The PDK used here is IHP SG13G2 with a modified .lib file: the timing, capacitance and power values were changed, while the .lef, .gds and wire RC files are unchanged. All results below are for the modified .lib, and differ from what the original PDK gives.

`src/rtl/nn_mem_pkg.sv`:
```
// Shared memory-map and FSM definitions for the layer loaders and writers.
// Consumers may be built with ACT_WRITER_VERIFY_EN to enable read-back checking.
package nn_mem_pkg;

  typedef enum logic [2:0] {
    ST_IDLE   = 3'd0,
    ST_WRITE  = 3'd1,
    ST_VERIFY = 3'd2,
    ST_DRAIN  = 3'd3,
    ST_DONE   = 3'd4
  } state_t;

  localparam int BRAM_READ_LATENCY  = 2;
  localparam int DEFAULT_W          = 8;
  localparam int DEFAULT_ADDR_WIDTH = 15;

  // Layer regions inside the shared BRAM.
  localparam int L1_WEIGHT_BASE = 0;
  localparam int L1_BIAS_BASE   = 16384;
  localparam int L2_WEIGHT_BASE = 16448;
  localparam int ACT_BASE_ADDR  = 17098;

endpackage

```
`src/rtl/BRAM.sv`:
```
// Single-port block RAM: synchronous write, LATENCY-cycle registered read.
module BRAM #(
  parameter int W          = 8,
  parameter int ADDR_WIDTH = 15,
  parameter int LATENCY    = 2
) (
  input  logic                  clk,
  input  logic                  en,
  input  logic                  wen,
  input  logic                  ren,
  input  logic [ADDR_WIDTH-1:0] addr,
  input  logic [W-1:0]          din,
  output logic [W-1:0]          dout
);

  logic [W-1:0] mem  [2**ADDR_WIDTH];
  logic [W-1:0] pipe [LATENCY];

  always_ff @(posedge clk) begin
    if (en && wen) mem[addr] <= din;
    if (en && ren) pipe[0] <= mem[addr];
    for (int i = 1; i < LATENCY; i++) pipe[i] <= pipe[i-1];
  end

  assign dout = pipe[LATENCY-1];

endmodule

```
`src/rtl/activation_writer_layer.sv`:
```
// Captures a flat activation vector on start and stores it word by word into BRAM.
// Define ACT_WRITER_VERIFY_EN to add a read-back pass that drives mismatch.
module activation_writer_layer
  import nn_mem_pkg::*;
#(
  parameter int N_WORDS    = 10,
  parameter int W          = DEFAULT_W,
  parameter int ADDR_WIDTH = DEFAULT_ADDR_WIDTH,
  parameter int BASE_ADDR  = ACT_BASE_ADDR
) (
  input  logic                 clk,
  input  logic                 rst,
  input  logic                 start,
  input  logic [N_WORDS*W-1:0] data_in,
  output logic                 busy,
  output logic                 done,
  output logic                 mismatch
);

  localparam int CNT_W = ADDR_WIDTH + 1;
  localparam int SEL_W = (N_WORDS > 1) ? $clog2(N_WORDS) : 1;
  localparam logic [CNT_W-1:0]      LAST_IDX   = CNT_W'(N_WORDS - 1);
  localparam logic [CNT_W-1:0]      DRAIN_LAST = CNT_W'(BRAM_READ_LATENCY - 1);
  localparam logic [ADDR_WIDTH-1:0] BASE       = ADDR_WIDTH'(BASE_ADDR);

  if (BASE_ADDR + N_WORDS - 1 >= 2**ADDR_WIDTH) begin : g_range_check
    $error("activation_writer_layer: BASE_ADDR+N_WORDS-1 exceeds the BRAM address space");
  end

  // Protocol: start is a request honoured only in IDLE or DONE; busy covers the
  // whole store (and read-back), done is a level that holds until the next start.
  state_t                  state, state_next;
  logic [CNT_W-1:0]        idx;
  logic [W-1:0]            shadow [N_WORDS];
  logic                    accept;
  logic                    fsm_wen;
  logic [ADDR_WIDTH-1:0]   fsm_addr;
  logic [W-1:0]            cur_word;
  logic                    bram_en, bram_wen, bram_ren;
  logic [ADDR_WIDTH-1:0]   bram_addr;
  logic [W-1:0]            bram_din, bram_dout;

  assign accept = start && (state == ST_IDLE || state == ST_DONE);

  always_ff @(posedge clk) begin
    if (rst) state <= ST_IDLE;
    else     state <= state_next;
  end

  always_comb begin
    state_next = state;
    case (state)
      ST_IDLE, ST_DONE: if (start) state_next = ST_WRITE;
      ST_WRITE: if (idx == LAST_IDX) begin
`ifdef ACT_WRITER_VERIFY_EN
        state_next = ST_VERIFY;
`else
        state_next = ST_DONE;
`endif
      end
      ST_VERIFY: if (idx == LAST_IDX)   state_next = ST_DRAIN;
      ST_DRAIN:  if (idx == DRAIN_LAST) state_next = ST_DONE;
      default:   state_next = ST_IDLE;
    endcase
  end

  // idx restarts at every state change, so it serves as word, read and drain counter.
  always_ff @(posedge clk) begin
    if (rst || state_next != state) idx <= '0;
    else if (state == ST_WRITE || state == ST_VERIFY || state == ST_DRAIN) idx <= idx + 1'b1;
  end

  always_ff @(posedge clk) begin
    if (rst) begin
      for (int i = 0; i < N_WORDS; i++) shadow[i] <= '0;
    end else if (accept) begin
      for (int i = 0; i < N_WORDS; i++) shadow[i] <= data_in[i*W +: W];
    end
  end

  always_comb begin
    fsm_wen  = (state == ST_WRITE);
    fsm_addr = BASE + idx[ADDR_WIDTH-1:0];
    cur_word = (idx <= LAST_IDX) ? shadow[idx[SEL_W-1:0]] : '0;
  end

  always_ff @(posedge clk) begin
    if (rst) begin
      busy <= 1'b0;
      done <= 1'b0;
    end else begin
      busy <= (state == ST_WRITE || state == ST_VERIFY || state == ST_DRAIN);
      done <= (state == ST_DONE) && !start;
    end
  end

`ifdef ACT_WRITER_VERIFY_EN
  // Read requests are registered, so each read reaches the BRAM one cycle after VERIFY issues it.
  logic                         rd_req_q;
  logic [ADDR_WIDTH-1:0]        rd_addr_q;
  logic [SEL_W-1:0]             rd_sel_q;
  logic [BRAM_READ_LATENCY-1:0] tag_v;
  logic [SEL_W-1:0]             tag_sel [BRAM_READ_LATENCY];

  always_ff @(posedge clk) begin
    if (rst) begin
      rd_req_q  <= 1'b0;
      rd_addr_q <= BASE;
      rd_sel_q  <= '0;
      for (int i = 0; i < BRAM_READ_LATENCY; i++) begin
        tag_v[i]   <= 1'b0;
        tag_sel[i] <= '0;
      end
    end else begin
      rd_req_q   <= (state == ST_VERIFY);
      rd_addr_q  <= fsm_addr;
      rd_sel_q   <= idx[SEL_W-1:0];
      tag_v[0]   <= rd_req_q;
      tag_sel[0] <= rd_sel_q;
      for (int i = 1; i < BRAM_READ_LATENCY; i++) begin
        tag_v[i]   <= tag_v[i-1];
        tag_sel[i] <= tag_sel[i-1];
      end
    end
  end

  always_ff @(posedge clk) begin
    if (rst || accept) mismatch <= 1'b0;
    else if (tag_v[BRAM_READ_LATENCY-1] &&
             bram_dout != shadow[tag_sel[BRAM_READ_LATENCY-1]]) mismatch <= 1'b1;
  end

  assign bram_en   = (fsm_wen || rd_req_q) && !rst;
  assign bram_ren  = rd_req_q && !rst;
  assign bram_addr = rd_req_q ? rd_addr_q : fsm_addr;
`else
  logic unused_dout;
  assign unused_dout = ^bram_dout;
  assign mismatch    = 1'b0;
  assign bram_en     = fsm_wen && !rst;
  assign bram_ren    = 1'b0;
  assign bram_addr   = fsm_addr;
`endif

  // Reset gates the write strobe combinationally so a mid-store reset blocks that edge's write.
  assign bram_wen = fsm_wen && !rst;
  assign bram_din = cur_word;

  BRAM #(
    .W          (W),
    .ADDR_WIDTH (ADDR_WIDTH),
    .LATENCY    (BRAM_READ_LATENCY)
  ) u_bram (
    .clk  (clk),
    .en   (bram_en),
    .wen  (bram_wen),
    .ren  (bram_ren),
    .addr (bram_addr),
    .din  (bram_din),
    .dout (bram_dout)
  );

endmodule

```
`config.mk`:
```
export PLATFORM = ihp-sg13g2
export DESIGN_NAME = activation_writer_layer
export DESIGN_NICKNAME = d
export VERILOG_FILES = /design/src/rtl/nn_mem_pkg.sv /design/src/rtl/BRAM.sv /design/src/rtl/activation_writer_layer.sv
export SDC_FILE = /design/constraint.sdc
export NUM_CORES = 1
export LEC_CHECK = 0
export ABC_CLOCK_PERIOD_IN_PS = 1100
export BUFFER_PORTS_ARGS = -buffer_cell sg13g2_buf_2
export CAP_MARGIN = 10
export CORE_AREA = 18 18 100 103
export CTS_CLUSTER_SIZE = 7
export DETAILED_ROUTE_END_ITERATION = 16
export DIE_AREA = 0 0 118 121
export LIB_FILES = /design/modified/sg13g2_stdcell_typ_1p20V_25C.lib
export PLACE_DENSITY_LB_ADDON = 0.12
export SETUP_SLACK_MARGIN = 0.3
export SLEW_MARGIN = 20
export SYNTH_ARGS = -nofsm -noshare
export SYNTH_HDL_FRONTEND = slang
export SYNTH_SLANG_ARGS = --single-unit
```
`constraint.sdc`:
```
create_clock -name clk -period 1.1 [get_ports clk]
set_input_delay 0.22 -clock clk [delete_from_list [all_inputs] [get_ports clk]]
set_output_delay 0.22 -clock clk [all_outputs]
set_load 0.005 [all_outputs]
```
`ihp-sg13g2_excerpts/config.mk`:
```
# Some lines of ihp-sg13g2/config.mk
# The design's config.mk overrides what is set with ?=.
export DONT_USE_CELLS += \
sg13g2_lgcp_1 \
sg13g2_sighold \
sg13g2_slgcp_1 \
sg13g2_dfrbp_2
export IO_PLACER_V ?= Metal2
export IO_PLACER_H ?= Metal3
export CORE_MARGIN ?= 17.5
export PLACE_DENSITY ?= 0.65
export MIN_ROUTING_LAYER    ?= Metal2
export MAX_ROUTING_LAYER    ?= Metal5
```
`ihp-sg13g2_excerpts/tech.lef`:
```
# Some lines of ihp-sg13g2/lef/sg13g2_tech.lef
LAYER Metal2
  TYPE ROUTING ;
  DIRECTION VERTICAL ;
  PITCH 0.48 ;
  WIDTH 0.20 ;
END Metal2
LAYER Metal3
  TYPE ROUTING ;
  DIRECTION HORIZONTAL ;
  PITCH 0.42 ;
  WIDTH 0.20 ;
END Metal3
LAYER Metal4
  TYPE ROUTING ;
  DIRECTION VERTICAL ;
  PITCH 0.48 ;
  WIDTH 0.20 ;
END Metal4
LAYER Metal5
  TYPE ROUTING ;
  DIRECTION HORIZONTAL ;
  PITCH 0.42 ;
  WIDTH 0.20 ;
END Metal5
# Some lines of ihp-sg13g2/lef/sg13g2_stdcell.lef
SITE CoreSite
  CLASS CORE ;
  SIZE 0.48 BY 3.78 ;
END CoreSite
```
`ihp-sg13g2_excerpts/setRC.tcl`:
```
# Some lines of ihp-sg13g2/setRC.tcl
# kohm/um and pF/um, for estimates until the routed wires are extracted.
set_layer_rc -layer Metal2 -resistance 2.53519E-03 -capacitance 1.69121E-04
set_layer_rc -layer Metal3 -resistance 1.54329E-03 -capacitance 1.82832E-04
set_layer_rc -layer Metal4 -resistance 6.31424E-04 -capacitance 1.66454E-04
set_layer_rc -layer Metal5 -resistance 6.84051E-04 -capacitance 8.57431E-05
set_wire_rc -signal -resistance 2.07259E-03 -capacitance 1.73072E-04
set_wire_rc -clock -resistance 2.48603E-03 -capacitance 1.44812E-04
```
`ihp-sg13g2_excerpts/modified/cells.lib`:
```
/* Modified .lib (not the original IHP SG13G2 values) */
/* Excerpt of the modified library that the flow read. Cells: for some kinds of gate, the type with
   the most total area after synthesis (run 1). It also covers part of the worst setup path after
   synthesis (run 1). Some of that path's arcs have their delay table, with only the index points
   near the path's slews and loads. Where several tables fit an arc's edges, the slowest sets its
   delay; tables that set no delay on this path are left out. The other tables are samples, cut to
   their first index points. Everything else is left out. */
/* /design/modified/sg13g2_stdcell_typ_1p20V_25C.lib (modified) */
library (sg13g2_stdcell_typ_1p20V_25C) {
  delay_model : table_lookup;
  capacitive_load_unit (1,pf);
  leakage_power_unit : "1pW";
  time_unit : "1ns";
  voltage_unit : "1V";
  input_threshold_pct_fall : 50;
  input_threshold_pct_rise : 50;
  nom_voltage : 1.2;
  output_threshold_pct_fall : 50;
  output_threshold_pct_rise : 50;
  slew_lower_threshold_pct_fall : 20;
  slew_lower_threshold_pct_rise : 20;
  slew_upper_threshold_pct_fall : 80;
  slew_upper_threshold_pct_rise : 80;
  power_lut_template (POWER_7x7ds1) {
    variable_1 : input_transition_time;
    variable_2 : total_output_net_capacitance;
  }
  lu_table_template (TIMING_DELAY_7x7ds1) {
    variable_1 : input_net_transition;
    variable_2 : total_output_net_capacitance;
  }
  power_lut_template (passive_POWER_7x1ds1) {
    variable_1 : input_transition_time;
  }
  cell (sg13g2_a221oi_1) {
    area : 14.5152;
    cell_leakage_power : 93.135;
    pin (Y) {
      direction : "output";
      function : "!((A1*A2)+(B1*B2)+C1)";
      timing () {
        related_pin : "B2";
        timing_sense : negative_unate;
        timing_type : combinational;
        when : "(A1 * !A2 * B1 * !C1)";
        cell_rise (TIMING_DELAY_7x7ds1) {
          index_1 ("0.0186, 0.0966, 0.174");
          index_2 ("0.001, 0.0234");
          values ( \
            "0.0676217, 0.193347", \
            "0.0858482, 0.212682", \
            "0.0992181, 0.229535" \
          );
        }
      }
      internal_power () {
        related_pin : "C1";
        rise_power (POWER_7x7ds1) {
          index_1 ("0.0186, 0.0966");
          index_2 ("0.001, 0.0234, 0.039");
          values ( \
            "0.00257997, 0.00279628, 0.002797", \
            "0.00248078, 0.00263084, 0.00265478" \
          );
        }
      }
    }
    pin (A1) {
      direction : "input";
      capacitance : 0.00255123;
    }
    pin (A2) {
      direction : "input";
      capacitance : 0.00258212;
    }
    pin (B1) {
      direction : "input";
      capacitance : 0.0025151;
    }
    pin (B2) {
      direction : "input";
      capacitance : 0.00259771;
    }
    pin (C1) {
      direction : "input";
      capacitance : 0.00245607;
    }
  }
  cell (sg13g2_and4_1) {
    area : 14.5152;
    cell_leakage_power : 167.1;
    pin (X) {
      direction : "output";
      function : "(A*B*C*D)";
      timing () {
        related_pin : "D";
        timing_sense : positive_unate;
        timing_type : combinational;
        cell_rise (TIMING_DELAY_7x7ds1) {
          index_1 ("0.0186, 0.0966");
          index_2 ("0.001, 0.0234");
          values ( \
            "0.128495, 0.204714", \
            "0.154209, 0.23078" \
          );
        }
      }
    }
    pin (A) {
      direction : "input";
      capacitance : 0.00232237;
    }
    pin (B) {
      direction : "input";
      capacitance : 0.00244587;
    }
    pin (C) {
      direction : "input";
      capacitance : 0.00244137;
    }
    pin (D) {
      direction : "input";
      capacitance : 0.00244917;
    }
  }
  cell (sg13g2_buf_4) {
    area : 14.5152;
    cell_leakage_power : 313.739;
    pin (X) {
      direction : "output";
      function : "A";
      timing () {
        related_pin : "A";
        timing_sense : positive_unate;
        timing_type : combinational;
        cell_fall (TIMING_DELAY_7x7ds1) {
          index_1 ("0.0186, 0.0966");
          index_2 ("0.001, 0.0936, 0.156");
          values ( \
            "0.0549512, 0.111448, 0.142612", \
            "0.0878637, 0.145248, 0.17655" \
          );
        }
      }
    }
    pin (A) {
      direction : "input";
      capacitance : 0.00366513;
    }
  }
  cell (sg13g2_dfrbpq_1) {
    area : 48.9888;
    cell_leakage_power : 342.046;
    pin (Q) {
      direction : "output";
      function : "IQ";
      timing () {
        related_pin : "CLK";
        timing_sense : non_unate;
        timing_type : rising_edge;
        cell_rise (TIMING_DELAY_7x7ds1) {
          index_1 ("0.0186, 0.0966, 0.174");
          index_2 ("0.001, 0.0234");
          values ( \
            "0.115671, 0.163951", \
            "0.143473, 0.192179", \
            "0.162468, 0.211085" \
          );
        }
      }
    }
    pin (CLK) {
      direction : "input";
      capacitance : 0.0025758;
      internal_power () {
        rise_power (passive_POWER_7x1ds1) {
          index_1 ("0.0186, 0.0966");
          values ( \
            "0.0082851, 0.00799537" \
          );
        }
      }
    }
    pin (D) {
      direction : "input";
      capacitance : 0.00132025;
    }
    pin (RESET_B) {
      direction : "input";
      capacitance : 0.00473059;
    }
    ff (IQ,IQN) {
      clear : "RESET_B'";
      clocked_on : "CLK";
      next_state : "D";
    }
  }
  cell (sg13g2_inv_1) {
    area : 5.4432;
    cell_leakage_power : 54.8128;
    pin (Y) {
      direction : "output";
      function : "!(A)";
      timing () {
        related_pin : "A";
        timing_sense : negative_unate;
        timing_type : combinational;
        cell_rise (TIMING_DELAY_7x7ds1) {
          index_1 ("0.0186, 0.0966, 0.174");
          index_2 ("0.001, 0.0234");
          values ( \
            "0.0191252, 0.0789541", \
            "0.0370451, 0.118462", \
            "0.0459971, 0.149758" \
          );
        }
      }
    }
    pin (A) {
      direction : "input";
      capacitance : 0.00341227;
    }
  }
  cell (sg13g2_mux2_1) {
    area : 18.144;
    cell_leakage_power : 167.511;
    pin (X) {
      direction : "output";
      function : "(!S*A0)+(S*A1)";
      timing () {
        related_pin : "A0";
        timing_sense : positive_unate;
        timing_type : combinational;
        cell_rise (TIMING_DELAY_7x7ds1) {
          index_1 ("0.0186, 0.0966");
          index_2 ("0.001, 0.0234");
          values ( \
            "0.0513233, 0.0972002", \
            "0.0743939, 0.120487" \
          );
        }
      }
    }
    pin (A0) {
      direction : "input";
      capacitance : 0.00225225;
    }
    pin (A1) {
      direction : "input";
      capacitance : 0.00233653;
    }
    pin (S) {
      direction : "input";
      capacitance : 0.00409075;
    }
  }
  cell (sg13g2_nand2_1) {
    area : 7.2576;
    cell_leakage_power : 96.6823;
    pin (Y) {
      direction : "output";
      function : "!(A*B)";
    }
    pin (A) {
      direction : "input";
      capacitance : 0.00227988;
    }
    pin (B) {
      direction : "input";
      capacitance : 0.00235271;
    }
  }
  cell (sg13g2_nand4_1) {
    area : 10.8864;
    pin (Y) {
      direction : "output";
      function : "!(A*B*C*D)";
      timing () {
        related_pin : "B";
        timing_sense : negative_unate;
        timing_type : combinational;
        cell_fall (TIMING_DELAY_7x7ds1) {
          index_1 ("0.0186, 0.0966");
          index_2 ("0.001, 0.0234");
          values ( \
            "0.0569786, 0.199358", \
            "0.0776836, 0.22498" \
          );
        }
      }
    }
    pin (A) {
      direction : "input";
      capacitance : 0.00226811;
    }
    pin (B) {
      direction : "input";
      capacitance : 0.00237817;
    }
    pin (C) {
      direction : "input";
      capacitance : 0.00239297;
    }
    pin (D) {
      direction : "input";
      capacitance : 0.00236948;
    }
  }
  cell (sg13g2_nor2_1) {
    area : 7.2576;
    cell_leakage_power : 53.071;
    pin (Y) {
      direction : "output";
      function : "!(A+B)";
      timing () {
        related_pin : "A";
        timing_sense : negative_unate;
        timing_type : combinational;
        cell_rise (TIMING_DELAY_7x7ds1) {
          index_1 ("0.0186, 0.0966, 0.174");
          index_2 ("0.001, 0.0234");
          values ( \
            "0.0331388, 0.136604", \
            "0.0518324, 0.161192", \
            "0.0619897, 0.182645" \
          );
        }
      }
    }
    pin (A) {
      direction : "input";
      capacitance : 0.00261498;
    }
    pin (B) {
      direction : "input";
      capacitance : 0.00251039;
    }
  }
  cell (sg13g2_o21ai_1) {
    area : 9.072;
    cell_leakage_power : 81.0496;
    pin (Y) {
      direction : "output";
      function : "!((A1+A2)*B1)";
      timing () {
        related_pin : "A1";
        timing_sense : negative_unate;
        timing_type : combinational;
        cell_rise (TIMING_DELAY_7x7ds1) {
          index_1 ("0.0186, 0.0966");
          index_2 ("0.001, 0.0234, 0.039");
          values ( \
            "0.0487943, 0.163248, 0.241618", \
            "0.0696043, 0.186903, 0.265481" \
          );
        }
      }
    }
    pin (A1) {
      direction : "input";
      capacitance : 0.00313554;
    }
    pin (A2) {
      direction : "input";
      capacitance : 0.00310676;
    }
    pin (B1) {
      direction : "input";
      capacitance : 0.00298496;
    }
  }
  cell (sg13g2_or3_1) {
    area : 12.7008;
    cell_leakage_power : 110.95;
    pin (X) {
      direction : "output";
      function : "(A+B+C)";
      timing () {
        related_pin : "C";
        timing_sense : positive_unate;
        timing_type : combinational;
        cell_fall (TIMING_DELAY_7x7ds1) {
          index_1 ("0.0186, 0.0966");
          index_2 ("0.001, 0.0234, 0.039");
          values ( \
            "0.0833536, 0.138646, 0.167068", \
            "0.104566, 0.16034, 0.188538" \
          );
        }
      }
      internal_power () {
        related_pin : "C";
        rise_power (POWER_7x7ds1) {
          index_1 ("0.0186, 0.0966");
          index_2 ("0.001, 0.0234");
          values ( \
            "0.00635253, 0.00686087", \
            "0.00604083, 0.00641965" \
          );
        }
      }
    }
    pin (A) {
      direction : "input";
      capacitance : 0.00264611;
    }
    pin (B) {
      direction : "input";
      capacitance : 0.00257818;
    }
    pin (C) {
      direction : "input";
      capacitance : 0.00245114;
    }
  }
  cell (sg13g2_tiehi) {
    area : 7.2576;
    cell_leakage_power : 40.0656;
    pin (L_HI) {
      direction : "output";
      function : "1";
    }
  }
  cell (sg13g2_xor2_1) {
    area : 14.5152;
    cell_leakage_power : 168.183;
    pin (X) {
      direction : "output";
      function : "(A^B)";
      timing () {
        related_pin : "A";
        timing_sense : non_unate;
        timing_type : combinational;
        cell_rise (TIMING_DELAY_7x7ds1) {
          index_1 ("0.0186, 0.0966");
          index_2 ("0.001, 0.0234, 0.039");
          values ( \
            "0.035823, 0.116307, 0.17143", \
            "0.0532772, 0.136498, 0.1918" \
          );
        }
      }
    }
    pin (A) {
      direction : "input";
      capacitance : 0.00649216;
    }
    pin (B) {
      direction : "input";
      capacitance : 0.00580324;
    }
  }
}
```
# results with the modified .lib
=== Cells and area after synthesis (run 1), for the excerpt's cell types ===
{| class="wikitable"
|+ Cells by type
! cell !! number !! total area (µm²)
|-
| dfrbpq_1 || 21 || 1028.8
|-
| a221oi_1 || 15 || 217.7
|-
| or3_1 || 6 || 76.2
|-
| nand2_1 || 10 || 72.6
|-
| o21ai_1 || 8 || 72.6
|-
| nor2_1 || 7 || 50.8
|-
| and4_1 || 3 || 43.5
|-
| buf_4 || 3 || 43.5
|-
| nand4_1 || 4 || 43.5
|-
| inv_1 || 6 || 32.7
|-
| mux2_1 || 1 || 18.1
|-
| xor2_1 || 1 || 14.5
|-
| tiehi || 1 || 7.3
|-
| other types (17) || 52 || 535.2
|-
| all cells || 138 || 2257.0
|}

=== Cell delays on the worst setup path before layout (run 1) ===
Ideal clock, no wire load.

* Kind: reg2reg
* Launch clock arrival: 0.0000 ns

{| class="wikitable"
|+ Arcs
! cell !! pins !! edges !! slew at the input (ns) !! load capacitance (pF) !! arc delay (ns) !! output arrival (ns)
|-
| dfrbpq_1 || CLK to Q || rise to rise || 0.0000 || 0.0226 || 0.1554 || 0.1554
|-
| and4_1 || D to X || rise to rise || 0.0739 || 0.0074 || 0.1687 || 0.3241
|-
| nand4_1 || B to Y || rise to fall || 0.0515 || 0.0035 || 0.0819 || 0.4060
|-
| buf_4 || A to X || fall to fall || 0.0641 || 0.0252 || 0.0890 || 0.4950
|-
| or3_1 || C to X || fall to fall || 0.0311 || 0.0025 || 0.0906 || 0.5856
|-
| a221oi_1 || B2 to Y || fall to rise || 0.0251 || 0.0013 || 0.0709 || 0.6564
|}

* Arrival: 0.6564 ns
* Data required time: 1.0060 ns
* Path slack: 0.3496 ns

# results with the modified .lib
==> results by group, run 1 <==
Flow run
  – MaxCap Viol Count: 0

Worst setup path
  – Flop2flop setup slack: 250 ps
  – Setup CP Type: reg -> reg
  – R2R depth: 6
  – Worst Path Arrival: 930 ps
  – Setup crit end kind: flip-flop
  – Critical path launch point type: flip-flop
  – CP max FO: 6
  – Worst EP required: 1180 ps

Yosys
  – Synth top cells by count: dfrbpq_1 (21), a221oi_1 (15), nand2_1 (10)
  – Post-synth top area share: 45.6%
  – Count leader, synth: dfrbpq_1
  – Ys flop type: dfrbpq_1
  – Synth Instances: 138
  – Netlist cell types: 30
  – Synth warnings: 1
  – Synthesized area per cell: 16.4 µm²
  – Synth top area cells: dfrbpq_1 (46%), a221oi_1 (9.6%), or3_1 (3.4%)
  – Mapped Area: 2260 µm²
  – Number of synthesized register bits: 21
  – Sequential share of the synthesized area: a little under half
  – Largest area contributor in the netlist: dfrbpq_1

Clock network
  – Reg clk slew, reported paths: around 40 ps
  – Clock insertion delay at the later pin of the skew report: 170 ps
  – Worst-case clock buffer depth: 2
  – CTS tree: built
  – Post-CTS Hold Buffers: 0
  – H-tree Lvls: 2
  – Inserted Clock Buffers: 5
  – Clock Tree Root: buf_4
  – Clock sinks: 21

Layout
  – Share of cells above drive strength 1: 18.9%
  – Fillers: roughly 440
  – Growth of design area from synthesis to finish: 21.4%
  – Final Util: between 40% and 50%
  – Final instance count without filler cells: 190
  – Diode count: 0
  – NumNets Final: roughly 270

Timing
  – Clock Skew: 3.77 ps
  – Final max-slew violation count: 0
  – Final setup vio count: 0
  – Maximum clock frequency: 1.18 GHz
  – RSZ-0062 raised after global routing: yes
  – Worst-case hold slack: between 150 and 200 ps
  – Max-fanout violation count: 0
  – Tcrit/Tclk final: 77.2%
  – Hold violation total from the final report: 0
  – Max transition margin: 88.9%
  – Final Critical Period: approximately 850 ps
  – Tightest Pin Transition: 280 ps
  – Total negative slack: 0 ps

Die
  – Core Box Area: 6790 µm²
  – Chip Width: 118 µm
  – Starting Density: between 30% and 40%
  – Num rows: 22
  – Die height: 121 µm
  – Tapcells: 0
  – Die area: 14300 µm²
  – # IOs: 86

Detailed routing
  – DR iter-0 viols: 59
  – WL Metal4: 100 µm
  – Drt first pass iters: 5
  – Via-to-Cell Ratio: 6.08
  – Post-route ant nets: 0
  – Metal2 wire length: 2230 µm
  – Metal3 routed WL: 1770 µm
  – DRC Markers: 0
  – Routed via count: 1155
  – Avg WL per Cell: 21.7 µm
  – Final WL: 4120 µm

Global route
  – First-pass GRT wire length: around 7000 µm
  – Vias in the first global route: between 1000 and 1500
  – Pin count of the biggest net entering global routing: 9
  – Gr usage total: 4.40%
  – Total grt overflow: 0
  – Antenna violations before repair: 0

Worst hold path
  – HP Class: in -> reg
  – Number of cells on the worst hold path: 2

Placement
  – Placed cells: ~160
  – Port Buffer Count: 4
  – Post-detail-place hpwl: 2790 µm
  – Gp weighted congestion: 0.447

Power and ir drop
  – P per Cell Area: ~440 nW/µm²
  – Peak supply drop: 3830 µV
  – Leak: 0.183 µW

Status
  – Outcome: finished clean
## metal layers
layer / vias up / part of all wire, % / GRT usage [%]
Metal5: - / 0.49 / 0
Metal4: 4 / 2.4 / 0
Metal3: 28 / 43 / 6.86
Metal2: 506 / 54 / 11.4
Metal1: 617 / - / -
## where the power goes
group / switching [µW] / total, µW / internal [µW]
Clock: 174 / 313 / 138
Sequential: 6.11 / 791 / 785
Combinational: 58.3 / 92.6 / 34.2
Total: 239 / 1200 / 958
## placed cells by master (no fill, tap or decap), types with 2 or more instances in the layout
cell type	instances
tiehi	21
dfrbpq_1	18
buf_1	18
a221oi_1	15
buf_2	15
nand2_1	9
o21ai_1	8
nand2b_1	7
or3_1	6
nor2_1	6
inv_1	5
a21oi_1	5
nand3_1	5
buf_4	5
nor2b_1	4
nand3b_1	4
nand4_1	4
nor4_2	3
or2_1	3
and4_1	3
dfrbpq_2	3
nor4_1	2
and2_2	2
a22oi_1	2
nor3_1	2
a21o_1	2
buf_8	2
## area by class of cell
cell class              instances  area (µm²)  share of cell area (%)
inverters                       6        34.5                    1.26
clock buffers                   8        99.8                    3.64
multi-input cells             101        1120                    41.1
repair buffers                 32         287                    10.5
tie cells                      22         160                    5.83
flip-flops and latches         21        1030                    37.7
## logic make-up after synthesis
group	synth area share (%)
compound gates	17.4
xor+xnor	0.643
buf+inv	5.95
flops	45.6
mux	0.804
other cells	0.643
simple gates	29.0
## final timing paths
kind	startpoint	endpoint
setup reg to reg	idx[0]	idx[14]
setup / recovery	idx[0]	idx[14]
hold reg to reg	idx[15]	idx[15]
hold / removal	rst	state[2]
## state kept, by name, indices dropped and copies added (netlist names)
name	cells
busy	1
done	1
state	3
idx	16
## per-stage QoR
stage | power (µW) | setup WS (ps) | cell area, µm²
finish | 1200 | 251 | 2740
detailed placement | 869 | 187 | 2400
global route | 1250 | 177 | 2740
global placement | 867 | 205 | 2400
floorplan | 853 | 350 | 2400
CTS | 1190 | 273 | 2610
## what timing repair did
item,CTS,global route
setup buffers,12,8
cloned,0,0
gates resized for setup,11,14
setup endpoints to repair,16,19
pin swaps,6,13
## critical path: stages (launching register included)
cell and delay (ps):
dfrbpq_2 140, and4_1 150, buf_1 70, buf_1 60
and3_2 160, and4_1 140, nor4_2 30
Power figures use the tool's default switching activity.
==> run 2, diff against run 1 <==
- ABC_CLOCK_PERIOD_IN_PS: 1100 -> 800
- clock period: 1.1 -> 0.8 ns (I/O delays scaled with it)
# results with the modified .lib
==> run 2 against run 1 <==
Effect of this change:
- global-route usage is 0.31 points higher
- register-to-register slack worse by 230 ps
- combinational power is 89% higher
- highest routed layer is now Metal4
- clock skew is 2.1 ps lower
- fmax is 8.5% higher
- routed wire length is 10% higher
- total power is 42% higher
- critical path depth stayed put
- first-iteration DRC count is 47% higher
==> results by group, run 2 (synthesized netlist as in run 1, its figures left out) <==
Global route
  – Antenna violations before repair: 0 (unchanged)
  – First-pass GRT wire length: 7430 µm (+8.1%)
  – Vias in the first global route: 1246 (+5.3%)
  – Total grt overflow: 0 (unchanged)
  – Pin count of the biggest net entering global routing: 9 (unchanged)
  – Gr usage total: 4.71% (+0.31 points)

Worst setup path
  – Setup crit end kind: flip-flop
  – Critical path launch point type: flip-flop
  – Worst Path Arrival: 860 ps (-70 ps)
  – Setup CP Type: reg -> reg
  – Worst EP required: 870 ps (-310 ps)
  – CP max FO: 7 (+1)

Detailed routing
  – Post-route ant nets: 0 (unchanged)
  – DRC Markers: 0 (unchanged)
  – Avg WL per Cell: 22.5 µm (+4.0%)
  – Final WL: 4530 µm (+10%)
  – Via-to-Cell Ratio: 5.99 (-1.5%)
  – Routed via count: 1204 (+4.2%)
  – Drt first pass iters: 4 (-1)
  – DR iter-0 viols: 87 (+47%)

Power and ir drop
  – Peak supply drop: 3500 µV (-8.6%)
  – P per Cell Area: 565 nW/µm² (+29%)
  – Combinational share of power: 10.3% (+2.6 points)
  – Sw Pwr: 347 µW (+45%)
  – Leak: 0.177 µW (-3.4%)
  – Internal: 1350 µW (+41%)
  – Clock share of power: 25.5% (-0.6 points)
  – Sw Share: 20.4% (+0.44 points)
  – Sequential Power Share: 64.1% (-2.0 points)

Layout
  – Largest registers: idx: 16 flops, state: 3 flops
  – Most frequent cells in the layout: buf_1 (23), tiehi (21), a221oi_1 (15), dfrbpq_2 (12), buf_2 (11)
  – NumNets Final: 283 (+4.0%)
  – Final instance count without filler cells: 201 (+5.8%)
  – Share of cells above drive strength 1: 27.9% (+8.9 points)
  – Max FFs per register: 16 (unchanged)
  – Growth of design area from synthesis to finish: 33.3%
  – Diode count: 0 (unchanged)
  – Largest Register: idx
  – Fillers: 427 (-2.1%)
  – Commonest non-fill, non-tap cell in the layout: buf_1

Timing
  – Max transition margin: 94.7% (+5.9 points)
  – Tightest Pin Transition: 132 ps (-148 ps)
  – Final Critical Period: 782 ps (-66.8 ps)
  – RSZ-0062 raised after global routing: yes
  – Maximum clock frequency: 1.28 GHz (+8.5%)
  – Final max-slew violation count: 0 (unchanged)
  – Worst-case hold slack: 117 ps (-51.0 ps)
  – Hold violation total from the final report: 0 (unchanged)
  – Final worst slack: 18.0 ps (-233 ps)
  – Max-fanout violation count: 0 (unchanged)
  – Tcrit/Tclk final: 97.7% (+21 points)
  – Clock Skew: 1.71 ps (-2.06 ps)
  – Final setup vio count: 0 (unchanged)

Clock network
  – Reg clk slew, reported paths: 40 ps (about the same)
  – CTS tree: built
  – Worst-case clock buffer depth: 2 (unchanged)
  – Clock Tree Root: buf_4
  – Clock sinks: 21 (unchanged)
  – H-tree Lvls: 2 (unchanged)
  – Post-CTS Hold Buffers: 0 (unchanged)
  – Inserted Clock Buffers: 5 (unchanged)
  – Clock insertion delay at the later pin of the skew report: 170 ps (about the same)

Die
  – Core Box Area: 6790 µm² (unchanged)
  – # IOs: 86 (unchanged)
  – Num rows: 22 (unchanged)
  – Tapcells: 0 (unchanged)
  – Starting Density: 33.3% (unchanged)
  – Die area: 14300 µm² (unchanged)
  – Chip Width: 118 µm (unchanged)
  – Die height: 121 µm (unchanged)

Placement
  – Post-detail-place hpwl: 3080 µm (+10%)
  – Port Buffer Count: 4 (unchanged)
  – Dpl ws: -12.3 ps (-200 ps)
  – Placed cells: 176 (+8.6%)
  – Gp weighted congestion: 0.447 (unchanged)

Flow run
  – MaxCap Viol Count: 0 (unchanged)

Worst hold path
  – HP Class: in -> reg

Status
  – Outcome: finished clean
## run 2: timing repair
action / in CTS / in global routing
pin swaps: 14 / 9
setup endpoints to repair: 21 / 23
setup buffers: 16 / 1
resized for setup: 24 / 10
## run 2: final timing paths
kind / from / to / slack, ps / depth (start not counted)
max reg2reg: idx[3] / idx[8] / 20 / 6
min reg2reg: idx[11] / idx[11] / 230 / 2
max: idx[3] / idx[8] / 20 / 6
min: rst / state[2] / 120 / 2
## run 2: per-stage QoR
step / setup TNS [ps] / cell area, µm² / total power, µW / util, %
2_1_floorplan: 0 / 2510 / 1190 / -
3_3_place_gp: 0 / 2580 / 1200 / 38.0
3_5_place_dp: -38.0 / 2580 / 1210 / 38.0
4_1_cts: 0 / 2930 / 1690 / 43.2
5_1_grt: -155 / 3010 / 1790 / 44.3
6_report: 0 / 3010 / 1700 / 44.3
## run 2: per-layer routing
layer | GRT usage [%] | wire length (µm) | vias to the layer above
Metal1 | - | - | 637
Metal2 | 12.1 | 2520 | 541
Metal3 | 7.31 | 1900 | 26
Metal4 | 0.138 | 111 | 0
Metal5 | 0 | 0 | -
## run 2: cell type report
cell class | count | area (µm²) | share of cell area, %
Inverter | 6 | 32.7 | 1.09
Timing Repair Buffer | 43 | 504 | 16.8
Clock buffer | 8 | 99.8 | 3.32
Sequential cell | 21 | 1050 | 34.9
Multi-Input combinational cell | 101 | 1160 | 38.6
Tie cell | 22 | 160 | 5.31
## run 2: power by group through the flow
stage          logic (µW)  clock network, µW  registers [µW]
2_1_floorplan        90.7                  0            1100
3_3_place_gp          102                  0            1100
3_5_place_dp          105                  0            1100
4_1_cts               149                455            1090
5_1_grt               195                502            1090
6_report              175                434            1090
## run 2: critical path, stage by stage (launching register included)
cell,delay [ps]
dfrbpq_2,140
and4_1,170
nand4_1,80
buf_4,100
buf_8,70
nand2b_1,60
a221oi_1,70
==> run 3, diff against run 2 <==
- CORE_AREA: 18 18 100 103 -> 35 35 113 124
- DIE_AREA: 0 0 118 121 -> 0 0 148 159
# results with the modified .lib
==> run 3 against run 2 <==
Effect of this change:
- the flow now finishes with violations (setup timing)
- count of clock-buffer cells in the layout unchanged
- register-to-register slack got worse by 30 ps
- critical path depth unchanged
- global-route usage decreased by 2.1 points
- total power shrank 1.7%
- first-iteration DRC count is 16% higher
- clock power down 2%
- worst setup slack worse by 28 ps
- fmax is 3.5% lower
- cell area fell by 0.84%
- die area is 65% higher
- critical endpoint is now idx[5]
- largest power group unchanged
==> results by group, run 3 (synthesized netlist as in run 1, its figures left out) <==
Detailed routing
  – Drt first pass iters: 4 (unchanged)
  – Post-route ant nets: 0 (unchanged)
  – DR iter-0 viols: 101 (+16%)
  – Via-to-Cell Ratio: 5.89 (-1.8%)
  – Avg WL per Cell: 22.3 µm (-1.2%)
  – DRC Markers: 0 (unchanged)
  – Final WL: 4650 µm (+2.7%)
  – Routed via count: 1230 (+2.2%)

Timing
  – RSZ-0062 raised after global routing: yes
  – Max transition margin: 94.1% (-0.67 points)
  – Max-fanout violation count: 0 (unchanged)
  – Final setup vio count: 1 (+1)
  – Final worst slack: -10.1 ps (-28.2 ps)
  – Maximum clock frequency: 1.23 GHz (-3.5%)
  – Tightest Pin Transition: 149 ps (+16.8 ps)
  – Final Critical Period: 810 ps (+28.2 ps)
  – Worst-case hold slack: 115 ps (-1.56 ps)
  – Final max-slew violation count: 0 (unchanged)
  – Tcrit/Tclk final: 101% (+3.5 points)
  – Clock Skew: 1.94 ps (+0.230 ps)
  – Hold violation total from the final report: 0 (unchanged)

Worst setup path
  – Endpoint of the worst-slack reg-to-reg timing path: idx[5]
  – Flop2flop setup slack: -10 ps (-30 ps)
  – Setup CP Type: reg -> reg
  – Setup crit end kind: flip-flop
  – R2R depth: 6 (unchanged)
  – Crit path launch: idx[3]
  – CP max FO: 6 (-1)
  – Crit-path max cell delay: 160 ps (about the same)
  – R2R Path Start: idx[3]
  – Worst setup path endpoint: idx[5]
  – Cell breakdown of the critical path: and4_1 > buf_2 > and3_2 > buf_1 > nand2_2 > a221oi_1
  – Slowest-stage cell, CP: and4_1
  – Critical path launch point type: flip-flop
  – Worst EP required: 870 ps (about the same)
  – Worst Path Arrival: 880 ps (+20 ps)

Global route
  – Vias in the first global route: 1156 (-7.2%)
  – First-pass GRT wire length: 6970 µm (-6.2%)
  – Pin count of the biggest net entering global routing: 8 (-1)
  – Gr usage total: 2.57% (-2.1 points)
  – Antenna violations before repair: 0 (unchanged)
  – Total grt overflow: 0 (unchanged)

Placement
  – Gp weighted congestion: 0.459 (+2.8%)
  – Placed cells: 180 (+2.3%)
  – Port Buffer Count: 4 (unchanged)
  – Post-detail-place hpwl: 3340 µm (+8.4%)

Status
  – Failing checks: setup timing
  – Outcome: finished with violations

Die
  – Tapcells: 0 (unchanged)
  – Num rows: 22 (unchanged)
  – Starting Density: 34.9% (+1.6 points)
  – Die area: 23500 µm² (+65%)
  – Die height: 159 µm (+31%)
  – Chip Width: 148 µm (+25%)
  – Core Box Area: 6470 µm² (-4.7%)
  – # IOs: 86 (unchanged)

Power and ir drop
  – Sequential Power Share: 65.1% (+1.0 points)
  – P per Cell Area: 560 nW/µm² (-0.88%)
  – Internal: 1330 µW (-1.4%)
  – Sw Pwr: 336 µW (-3.1%)
  – Leak: 0.162 µW (-8.5%)
  – Peak supply drop: 2590 µV (-26%)
  – Clock share of power: 25.6% (about the same)
  – Sw Share: 20.1% (-0.28 points)
  – Combinational share of power: 9.3% (-1.0 points)

Clock network
  – Clock sinks: 21 (unchanged)
  – H-tree Lvls: 2 (unchanged)
  – Inserted Clock Buffers: 5 (unchanged)
  – CTS tree: built
  – Clock insertion delay at the later pin of the skew report: 160 ps (about the same)
  – Post-CTS Hold Buffers: 0 (unchanged)
  – Reg clk slew, reported paths: 40 ps (about the same)
  – Clock Tree Root: buf_4
  – Worst-case clock buffer depth: 2 (unchanged)

Layout
  – Max FFs per register: 16 (unchanged)
  – NumNets Final: 291 (+2.8%)
  – Final Util: 46.1% (+1.8 points)
  – Fillers: 405 (-5.2%)
  – Diode count: 0 (unchanged)
  – Most frequent cells in the layout: buf_1 (28), tiehi (21), buf_2 (20), a221oi_1 (15), dfrbpq_1 (11)
  – Commonest non-fill, non-tap cell in the layout: buf_1
  – Largest registers: idx: 16 flops, state: 3 flops
  – Final instance count without filler cells: 209 (+4.0%)
  – Share of cells above drive strength 1: 27.3% (-0.59 points)
  – Largest Register: idx
  – Growth of design area from synthesis to finish: 32.2%

Flow run
  – MaxCap Viol Count: 0 (unchanged)

Worst hold path
  – HP Class: in -> reg
  – Number of cells on the worst hold path: 2 (unchanged)
==> run 3: routing by layer <==
metal | vias to the layer above | global-route usage, % | wire length, µm
Metal4 | 0 | 0 | 121
Metal5 | - | 0 | 0
Metal2 | 553 | 6.90 | 2860
Metal1 | 652 | - | -
Metal3 | 25 | 3.67 | 1670
==> run 3: area by class of cell <==
type | instances | area (µm²) | share of cell area (%)
clock buffer | 8 | 99.8 | 3.35
inverter | 6 | 32.7 | 1.09
multi-input combinational | 101 | 1160 | 39.0
sequential | 21 | 1050 | 35.1
tie | 22 | 160 | 5.35
timing repair buffer | 51 | 481 | 16.1
==> run 3: worst min path at each step <==
stage / start / endpoint / slack (ps)
finish: rst / state[2] / 120
global route: rst / state[2] / 110
CTS: rst / state[2] / 100
detailed placement: idx[15] / idx[15] / 230
global placement: idx[9] / idx[9] / 230
floorplan: rst / state[2] / 200
==> run 3: power groups by stage <==
stage	logic, µW	registers [µW]	clock network [µW]
after global routing	171	1090	477
final	155	1090	427
after global placement	105	1100	0
after CTS	125	1090	449
after floorplan	90.7	1100	0
after detailed placement	108	1100	0
==> run 3: per-stage QoR <==
step | power, µW | area [µm²] | setup slack (ps) | setup TNS, ps
2_1_floorplan | 1190 | 2510 | 93.7 | 0
3_3_place_gp | 1210 | 2610 | 25.8 | 0
3_5_place_dp | 1210 | 2610 | -4.47 | -4.47
4_1_cts | 1660 | 2820 | 7.83 | 0
5_1_grt | 1740 | 2980 | -45.2 | -198
6_report | 1670 | 2980 | -10.1 | -10.1
==> run 3: worst max-delay path, delay by kind of cell (launching register included) <==
kind,cells,cell delay (ps)
AND/OR/NAND/NOR,3,350
buffers and inverters,2,150
flip-flops,1,140
AO/OA/AOI/OAI,1,80
==> run 3: timing repair <==
action,CTS,global route
setup buffers,11,10
resized for setup,9,20
hold endpoints to repair,0,0
pin swaps,10,13
setup endpoints to repair,22,23
